## src/rtl/demux64_4_reg.sv

```systemverilog
// One-to-four demultiplexer with a one-entry register per lane and a
// saturating count of accepted input words.
module demux64_4_reg (
  input  logic        clk,
  input  logic        reset,
  input  logic [63:0] data_in,
  input  logic [1:0]  sel,
  input  logic        in_valid,
  output logic        in_ready,
  output logic [63:0] data_out_1,
  output logic [63:0] data_out_2,
  output logic [63:0] data_out_3,
  output logic [63:0] data_out_4,
  output logic [3:0]  out_valid,
  input  logic [3:0]  out_ready,
  output logic [15:0] accept_count
);

  // Handshake: a word moves on any rising edge where valid and ready are both
  // high. Ready never looks at valid. A lane can take a new word in the same
  // cycle its current word drains, so a streaming lane has no bubbles.

  logic [63:0] data_q [4];
  logic [3:0]  full_q;
  logic [3:0]  full_d;
  logic [3:0]  load_vec;
  logic [3:0]  drain_vec;
  logic        in_xfer;

  always_comb begin
    in_ready  = ~full_q[sel] | out_ready[sel];
    in_xfer   = in_valid & in_ready;
    load_vec  = 4'b0000;
    if (in_xfer) load_vec[sel] = 1'b1;
    drain_vec = full_q & out_ready;
    // A same-lane load wins over the drain so the lane stays full.
    full_d    = (full_q & ~drain_vec) | load_vec;
  end

  always_ff @(posedge clk or negedge reset) begin
    if (!reset) full_q <= 4'b0000;
    else        full_q <= full_d;
  end

  for (genvar k = 0; k < 4; k++) begin : g_lane
    always_ff @(posedge clk or negedge reset) begin
      if (!reset)           data_q[k] <= 64'd0;
      else if (load_vec[k]) data_q[k] <= data_in;
    end
  end

  always_ff @(posedge clk or negedge reset) begin
    if (!reset)                                accept_count <= 16'd0;
    else if (in_xfer && accept_count != 16'hFFFF) accept_count <= accept_count + 16'd1;
  end

  always_comb begin
    out_valid  = full_q;
    data_out_1 = data_q[0];
    data_out_2 = data_q[1];
    data_out_3 = data_q[2];
    data_out_4 = data_q[3];
  end

endmodule

```

## config.mk

```make
export PLATFORM = asap7
export DESIGN_NAME = demux64_4_reg
export DESIGN_NICKNAME = d
export VERILOG_FILES = /design/src/rtl/demux64_4_reg.sv
export SDC_FILE = /design/constraint.sdc
export NUM_CORES = 1
export LEC_CHECK = 0
export BUFFER_PORTS_ARGS = -buffer_cell BUFx3_ASAP7_75t_R
export CORE_MARGIN = 1.5
export CORE_UTILIZATION = 59
export CORNER = BC
export CTS_BUF_LIST = BUFx16f_ASAP7_75t_R
export CTS_CLUSTER_SIZE = 25
export DETAILED_ROUTE_END_ITERATION = 10
export PLACE_DENSITY = 0.94
export SETUP_SLACK_MARGIN = 2.0
export SLEW_MARGIN = 20
export SYNTH_ARGS = -nofsm -noshare
export SYNTH_HDL_FRONTEND = slang
export SYNTH_SLANG_ARGS = --single-unit
```

## constraint.sdc

```tcl
# times in ps, capacitances in fF
create_clock -name clk -period 566 [get_ports clk]
set_input_delay 56.6 -clock clk [delete_from_list [all_inputs] [get_ports clk]]
set_output_delay 56.6 -clock clk [all_outputs]
set_load 0.5 [all_outputs]
```

==> impl_results.md, run 1 <==
- Maxcap violations: 0
- Ratio of cells with drive above 1 in the final layout: 36.94%
- Global-route wire length before repair: 6.393 mm
- Remaining design rule violation count: 0
- Clock buffer count from CTS: 15
- Total power consumption of the routed design: 0.002267 W
- Cells resized by post-CTS repair: 0
- Final worst path period share: 58.81%
- Final design instance area without fill: 226.2 sq um
- Fraction of registers with async set/reset: 100.0%
- Top_reg_cell synth: DFFASRHQNx1_ASAP7_75t_R
- Initial drt markers: 343
- Final Net Count: 1,858
- Worst supply voltage drop on vdd: 3534 uV
- Routed wire length: 4.116 mm
- Critical Path Source Type: register
- Synth unique cells: 25
- RSZ-0062 raised after global routing: no
- Ant diodes: 0
- Largest fanout of any net on the critical path: 52
- Worst path bufs/invs: 1
- Die extent in x: 20.54 um
- Setup Buffers After CTS: 0
- Cell breakdown of the critical path: NOR3x1 > AO211x2 > OR4x2 > BUFx6f > NAND2x1 > OA21x2
- Post-DR wirelength/cell: 2.144 um
- Vias in the first global route: 11,540
- Total of hold buffers inserted after clock tree synthesis: 0
- Final antenna-violating net count: 0
- Crit Path Class: reg2reg
- Bufs on Longest Clock Path: 3
- Maximum cell stage delay along the critical path: 94 ps
- Total negative setup slack: 0 ps
- Mean number of vias per cell: 6.560
- Mapped Avg Cell Area: 0.1528 sq um
- Worst Path Arrival: 371 ps
- Die Area: 421.9 sq um
- Vertical extent of the die: 20.54 um
- Clk Latency, worst-skew pair: 56 ps
- Critical path data required time: 604 ps
- Power per cell area: 10,020 nW/um^2
- Sinks on the clock net: 276
- Pins over their slew limit: 0
- Most common cell after layout, fill and taps aside: BUFx3_ASAP7_75t_R
- TritonCTS clock tree: built
- Maximum number of pins on one net before global-route repair: 116
- Number of cells after detailed placement: 1,896
- Placed standard-cell area: 220.8 sq um
- Clock input transition at the sequential cells of the worst setup and hold paths: 14 ps
- Routability cong.: 0.5763
- Area delta synth->final: 24.62%
- Starting density of the core: 60.04%
- Detailed Place HPWL: 3.064 mm
- Highest-count cells in the layout ignoring fill and taps: 352 x BUFx3_ASAP7_75t_R, 282 x INVx1_ASAP7_75t_R, 276 x DFFASRHQNx1_ASAP7_75t_R, 276 x TIEHIx1_ASAP7_75t_R, 257 x NAND2x1_ASAP7_75t_R
- Pre-antenna DRT Iters: 4
- HP Class: in2reg
- CTS H-Tree Depth: 1
- Run status: finished, final reports clean
- Synthesis Warnings: 1
- Timing-limited maximum frequency: 3.004 GHz
- Library cell used as clock root buffer: BUFx16f_ASAP7_75t_R
- Transition time at the pin with the least slew margin: 247.0 ps
- Final cell count without fillers: 1,920
- Crit. End Element: register
- Num rows: 64
- IO Pins: 350
- Minimum clock period: 332.9 ps
- Max stage delay cell, worst path: OR4x2_ASAP7_75t_R
- Port Buf Inserts: 349
- Count of state elements after synthesis: 276
- Total routing usage reported by global routing: 11.47%
- Final Hold Violating Endpoints: 0
- Worst setup skew after layout: 5.531 ps
- Normalized max-slew margin: 22.82%
- Sequential cell area fraction in the yosys report: 57.64%
- Vias post-DR: 12,600
- Cell Area, Synth: 181.5 sq um
- Number of setup violations in the final report: 0
- Leakage power figure: 119.3 nW
- Global route overflow: 0
- Core utilization of the finished layout: 74.82%
- Delay-heaviest family, CP: simple AND/OR/NAND/NOR gates
- Core area: 302.3 sq um
- Number of instances in the synthesized netlist: 1,188
-- per-layer routing --
layer | track usage (%) | part of all wire (%) | wire, um
M7 | 0 | 0 | 0
M6 | 0 | 0 | 0
M5 | 2.492 | 3.7 | 154
M4 | 5.630 | 17 | 692
M3 | 22.33 | 47 | 1945
M2 | 26.23 | 32 | 1324
-- cells in the mapped netlist (3+ instances only) --
| library cell | count | area [sq um] |
|---|---|---|
| AND3x1_ASAP7_75t_R | 4 | 0.3499 |
| AOI21x1_ASAP7_75t_R | 3 | 0.3499 |
| BUFx12f_ASAP7_75t_R | 20 | 5.249 |
| BUFx2_ASAP7_75t_R | 4 | 0.2916 |
| BUFx3_ASAP7_75t_R | 28 | 2.449 |
| BUFx6f_ASAP7_75t_R | 5 | 0.7290 |
| DFFASRHQNx1_ASAP7_75t_R | 276 | 104.6 |
| INVx1_ASAP7_75t_R | 280 | 12.25 |
| NAND2x1_ASAP7_75t_R | 257 | 22.48 |
| NOR2x1_ASAP7_75t_R | 6 | 0.5249 |
| OA21x2_ASAP7_75t_R | 256 | 26.13 |
| OAI21x1_ASAP7_75t_R | 6 | 0.6998 |
| OR3x1_ASAP7_75t_R | 4 | 0.3499 |
| OR4x1_ASAP7_75t_R | 11 | 1.123 |
| XNOR2x2_ASAP7_75t_R | 12 | 1.925 |
-- metrics by stage --
step	worst slack (ps)	hold slack [ps]
floorplan	351.3	39.55
global placement	237.0	41.41
detailed placement	232.1	42.24
CTS	244.3	3.888
global route	228.7	5.559
finish	233.1	8.905
-- layout make-up --
class / instances / area, sq um
flip-flops and latches: 276 / 104.6
fillers: 1279 / 76.12
multi-input cells: 574 / 55.94
repair buffers: 362 / 32.22
inverters: 280 / 12.25
tie cells: 276 / 12.07
clock buffers: 15 / 4.811
well taps: 128 / 3.732
clock inverters: 9 / 0.5540
-- sequential cells by signal (all words and copies together), names as in the netlist --
name / cells
data_out_4: 64
accept_count: 16
data_out_3: 64
data_out_2: 64
data_out_1: 64
out_valid: 4
-- worst paths after layout --
path	cells past startpoint	end	start	slack, ps
max in group asynchronous	2	accept_count[0]	reset	409
setup / recovery	6	data_out_4[20]	out_valid[2]	233
min in group asynchronous	1	data_out_4[18]	reset	26
hold reg to reg	1	out_valid[3]	out_valid[3]	42
hold / removal	2	out_valid[2]	out_ready[2]	9
setup reg to reg	6	data_out_4[20]	out_valid[2]	233
-- logic make-up (layout without fill, tap and decap cells) --
kind of cell | Yosys count | in the layout | share of synthesized area (%)
buffers and inverters | 337 | 666 | 11.55
xor gates and xnor gates | 12 | 12 | 1.060
and+or+nand+nor | 293 | 293 | 14.35
AOI/OAI and AO/OA | 269 | 269 | 15.37
DFF | 276 | 276 | 57.64
other | 1 | 276 | 0.02410
-- power breakdown --
group | switching, W | leakage [nW] | total [W] | internal, W
sequential | 0.000133 | 34.2 | 0.00104 | 0.000903
combinational | 0.000277 | 79.9 | 0.000733 | 0.000456
clock | 0.000249 | 5.22 | 0.000498 | 0.000249
Power figures use the tool's default switching activity.
==> inputs of run 2 (changes only) <==
CORE_UTILIZATION = 49   (was 59)
PLACE_DENSITY = 0.85   (was 0.94)
clock period = 300 ps   (was 566 ps; I/O delays follow)
==> impl_results.md, run 2 (synthesis gave the netlist of run 1 again) <==
- Run status: finished, final reports clean
- Total routing usage reported by global routing: 10.58%
- R2R Setup Slk: 41 ps
- Worst hold path cell count: 3
- HP Class: in2reg
- Die extent in x: 22.25 um
- Vias post-DR: 13,190
- Post-DR wirelength/cell: 2.161 um
- Initial drt markers: 275
- IO Pins: 350
- M3 wirelength from detailed routing: 2.142 mm
- Worst supply voltage drop on vdd: 5832 uV
- TritonCTS clock tree: built
- Pins over their slew limit: 0
- Global-route wire length before repair: 6.896 mm
- Transition time at the pin with the least slew margin: 137.0 ps
- Crit Path Class: reg2reg
- Final Hold Violating Endpoints: 0
- Filler cell count in the final layout: 1,572
- Routability cong.: 0.5860
- Area delta synth->final: 30.32%
- Highest-count cells in the layout ignoring fill and taps: 373 x BUFx3_ASAP7_75t_R, 283 x INVx1_ASAP7_75t_R, 276 x DFFASRHQNx1_ASAP7_75t_R, 276 x TIEHIx1_ASAP7_75t_R, 257 x NAND2x1_ASAP7_75t_R
- Library cell used as clock root buffer: BUFx16f_ASAP7_75t_R
- M2 global-route usage: 24.24%
- Routed wire length: 4.450 mm
- Most congested layer reported by global routing: M2
- Ratio of cells with drive above 1 in the final layout: 41.06%
- Ant diodes: 0
- Global route overflow: 0
- Worst Hold Launch: data_in[59]
- Core area: 363.3 sq um
- Clock buffer count from CTS: 15
- Sinks on the clock net: 276
- Starting density of the core: 49.96%
- Clock input transition at the sequential cells of the worst setup and hold paths: 16 ps
- Most common cell after layout, fill and taps aside: BUFx3_ASAP7_75t_R
- RSZ-0062 raised after global routing: no
- Leakage power figure: 127.9 nW
- Timing-limited maximum frequency: 3.854 GHz
- Critical path data required time: 338 ps
- Final antenna-violating net count: 0
- Mean number of vias per cell: 6.407
- Register area: 104.6 sq um
- Die Area: 494.9 sq um
- Worst setup skew after layout: 7.209 ps
- Cell count of the worst reg-to-reg path: 6
- Normalized max-slew margin: 57.18%
- Total negative setup slack: 0 ps
- CTS H-Tree Depth: 1
- Power per cell area: 18,210 nW/um^2
- Final worst path period share: 86.49%
- Critical Path Source Type: register
- Final Net Count: 1,987
- Maximum number of pins on one net before global-route repair: 60
- Detailed Place HPWL: 3.266 mm
- Source of the worst register-to-register timing path: out_valid[0]
- Minimum clock period: 259.5 ps
- Vias in the first global route: 12,180
- M3 track demand over resource: 20.99%
- Worst Hold End: data_out_1[59]
- Total power consumption of the routed design: 0.004309 W
- Bufs on Longest Clock Path: 3
- Vertical extent of the die: 22.25 um
- Maxcap violations: 0
- Port Buf Inserts: 349
- Pre-antenna DRT Iters: 4
- Crit. End Element: register
- Worst Path Arrival: 297 ps
- Remaining design rule violation count: 0
- Wl on M2: 1.485 mm
- Largest fanout of any net on the critical path: 59
- M4 usage in global routing: 4.854%
- Reg2reg end: data_out_2[14]
- Routed length on M4: 683 um
- Multi-input gate area in the final layout: 55.94 sq um
- Number of setup violations in the final report: 0
- Num rows: 70
- Clk Latency, worst-skew pair: 55 ps
## run 2: cell count changes in the layout (fill, tap and decap cells not counted), sizes merged
cell / change
BUF: +129
INV: -2
## run 2: worst max-delay path, cell delays in order, from the launching register on
cell and delay [ps]:
DFFASRHQNx1_ASAP7_75t_R 52, NOR3x1_ASAP7_75t_R 19, AO211x2_ASAP7_75t_R 27, OR4x2_ASAP7_75t_R 37, BUFx6f_ASAP7_75t_R 24, NAND2x1_ASAP7_75t_R 24
OA21x2_ASAP7_75t_R 19
## run 2: per-stage QoR
stage,instance area (sq um),setup slack (ps),utilization [%],cells,hold slack (ps)
global route,236.6,39.44,65.11,2059,0.04127
global placement,223.9,56.54,61.63,1935,37.64
detailed placement,223.9,53.21,61.63,1935,37.83
CTS,236.3,46.00,65.05,2056,0.01985
finish,236.6,40.52,65.11,2059,2.389
floorplan,193.5,97.99,-,1463,13.10
## run 2: power by group
| part | internal, W | total [W] | switching, W |
|---|---|---|---|
| clock network | 0.000466 | 0.000935 | 0.000469 |
| registers | 0.00170 | 0.00195 | 0.000249 |
| logic | 0.000887 | 0.00142 | 0.000536 |
## run 2: worst max-delay path by stage
stage | to | cells past startpoint | from
4_1_cts | data_out_4[10] | 6 | out_valid[2]
3_3_place_gp | data_out_4[12] | 6 | out_valid[2]
3_5_place_dp | data_out_4[11] | 6 | out_valid[2]
2_1_floorplan | accept_count[11] | 5 | accept_count[0]
6_report | data_out_2[14] | 6 | out_valid[0]
5_1_grt | data_out_2[14] | 6 | out_valid[0]
## run 2: repair_timing
| action | CTS | global route |
|---|---|---|
| setup buffers | 0 | 0 |
| endpoints found under the hold margin | 311 | 3 |
| hold buffers | 99 | 3 |
| resized for setup | 0 | 0 |
## run 2: area by class of cell
cell class	count	area share, %
inverters	280	5.177
flip-flops and latches	276	44.23
clock buffers	15	2.034
well taps	140	1.726
clock inverters	7	0.1726
multi-input cells	574	23.65
tie cells	276	5.103
repair buffers	491	17.91
## run 2: layer usage
layer / up-vias / part of all wire, %
M1: 4722 / -
M2: 7215 / 33
M3: 1063 / 48
M4: 192 / 15
M5: 0 / 3.1
M6: 0 / 0
M7: - / 0
==> inputs of run 3 (changes only) <==
PLACE_DENSITY = 0.89   (was 0.85)
==> impl_results.md, run 3 (synthesis gave the netlist of run 1 again) <==
- Die extent in x: 22.25 um
- Timing-limited maximum frequency: 3.856 GHz
- Worst Hold Launch: data_in[60]
- Crit. Startpoint: out_valid[0]
- Final Net Count: 1,982
- Starting density of the core: 49.96%
- Cell count of the worst reg-to-reg path: 6
- CTS H-Tree Depth: 1
- Reg2reg end: data_out_2[15]
- Crit Path Class: reg2reg
- Total negative setup slack: 0 ps
- Ant diodes: 0
- Ratio of cells with drive above 1 in the final layout: 41.04%
- Routability cong.: 0.5794
- R2R Setup Slk: 41 ps
- Pre-antenna DRT Iters: 4
- Normalized max-slew margin: 41.66%
- Maxcap violations: 0
- Clock input transition at the sequential cells of the worst setup and hold paths: 16 ps
- Post-DR wirelength/cell: 2.194 um
- HP Class: in2reg
- Sinks on the clock net: 276
- Critical Path Source Type: register
- Total routing usage reported by global routing: 10.60%
- Remaining design rule violation count: 0
- Critical path data required time: 337 ps
- Mean number of vias per cell: 6.443
- Source of the worst register-to-register timing path: out_valid[0]
- IO Pins: 350
- Leakage power figure: 127.9 nW
- Minimum clock period: 259.3 ps
- Power per cell area: 18,280 nW/um^2
- Total power consumption of the routed design: 0.004320 W
- Placed standard-cell area: 224.1 sq um
- Highest-count cells in the layout ignoring fill and taps: 374 x BUFx3_ASAP7_75t_R, 281 x INVx1_ASAP7_75t_R, 276 x DFFASRHQNx1_ASAP7_75t_R, 276 x TIEHIx1_ASAP7_75t_R, 257 x NAND2x1_ASAP7_75t_R
- Global-route wire length before repair: 6.877 mm
- Final worst path period share: 86.44%
- Num rows: 70
- RSZ-0062 raised after global routing: no
- Area delta synth->final: 30.23%
- Number of setup violations in the final report: 0
- Largest fanout of any net on the critical path: 20
- Vias in the first global route: 12,210
- CP Capture Point: data_out_2[15]
- Crit. End Element: register
- Detailed Place HPWL: 3.303 mm
- Clock buffer count from CTS: 15
- Core area: 363.3 sq um
- Pins over their slew limit: 0
- Initial drt markers: 234
- Vertical extent of the die: 22.25 um
- Most common cell after layout, fill and taps aside: BUFx3_ASAP7_75t_R
- Maximum number of pins on one net before global-route repair: 97
- Core utilization of the finished layout: 65.06%
- Transition time at the pin with the least slew margin: 186.7 ps
- Die Area: 494.9 sq um
- Port Buf Inserts: 349
- Worst Path Arrival: 297 ps
- Final antenna-violating net count: 0
- Global route overflow: 0
- Clk Latency, worst-skew pair: 53 ps
- Run status: finished, final reports clean
- Routed wire length: 4.508 mm
- Library cell used as clock root buffer: BUFx16f_ASAP7_75t_R
- TritonCTS clock tree: built
- Final design instance area without fill: 236.4 sq um
- Vias post-DR: 13,240
- Worst supply voltage drop on vdd: 6010 uV
- Bufs on Longest Clock Path: 3
- Final Hold Violating Endpoints: 0
- Worst setup skew after layout: 5.026 ps
==> run 3: area by class of cell <==
cell class / instances / area, sq um
Clock inverter: 8 / 0.5103
Multi-Input combinational cell: 574 / 55.94
Inverter: 280 / 12.25
Sequential cell: 276 / 104.6
Tie cell: 276 / 12.07
Tap cell: 140 / 4.082
Clock buffer: 15 / 4.811
Timing Repair Buffer: 486 / 42.09
Fill cell: 1474 / 126.9
==> run 3: worst max-delay path, stage by stage, from the launching register on <==
cell and delay (ps):
DFFASRHQNx1_ASAP7_75t_R 50, NOR3x1_ASAP7_75t_R 17, AO211x2_ASAP7_75t_R 26, OR4x2_ASAP7_75t_R 63
BUFx3_ASAP7_75t_R 43, NAND2x1_ASAP7_75t_R 13, OA21x2_ASAP7_75t_R 17
==> run 3: timing repair <==
action                     CTS  global route
hold endpoints to repair   261            13
gates resized for setup      0             0
setup endpoints to repair    0             0
setup buffers                0             0
hold buffers                88             7
==> run 3: routing by layer <==
layer | vias to the layer above | share of wire (%) | track usage, % | wire length (um)
M7 | - | 0 | 0 | 0
M5 | 2 | 3.6 | 2.129 | 162
M1 | 4713 | - | - | -
M2 | 7122 | 32 | 23.28 | 1432
M6 | 2 | 0 | 0 | 0
M3 | 1196 | 49 | 21.57 | 2203
M4 | 205 | 16 | 5.008 | 709
==> run 3: where the power goes <==
| group | internal [W] | switching (W) | total (W) |
|---|---|---|---|
| clock network | 0.000469 | 0.000470 | 0.000939 |
| logic | 0.000887 | 0.000541 | 0.00143 |
| registers | 0.00170 | 0.000252 | 0.00195 |
| total | 0.00306 | 0.00126 | 0.00432 |
==> run 3: worst min path at each step <==
stage / slack [ps] / endpoint / cells after the start
2_1_floorplan: 13 / accept_count[0] / 0
3_3_place_gp: 38 / out_valid[3] / 2
3_5_place_dp: 38 / out_valid[3] / 2
4_1_cts: 0.1 / data_out_1[58] / 3
5_1_grt: 0.002 / data_out_4[4] / 3
6_report: 3 / data_out_2[60] / 3
==> run 3: stage by stage <==
stage | worst slack (ps) | hold WS, ps | instances
floorplan | 97.99 | 13.10 | 1463
global placement | 52.78 | 37.71 | 1937
detailed placement | 48.24 | 38.02 | 1937
CTS | 43.07 | 0.1341 | 2048
global route | 32.58 | 0.002116 | 2055
finish | 40.69 | 2.516 | 2055
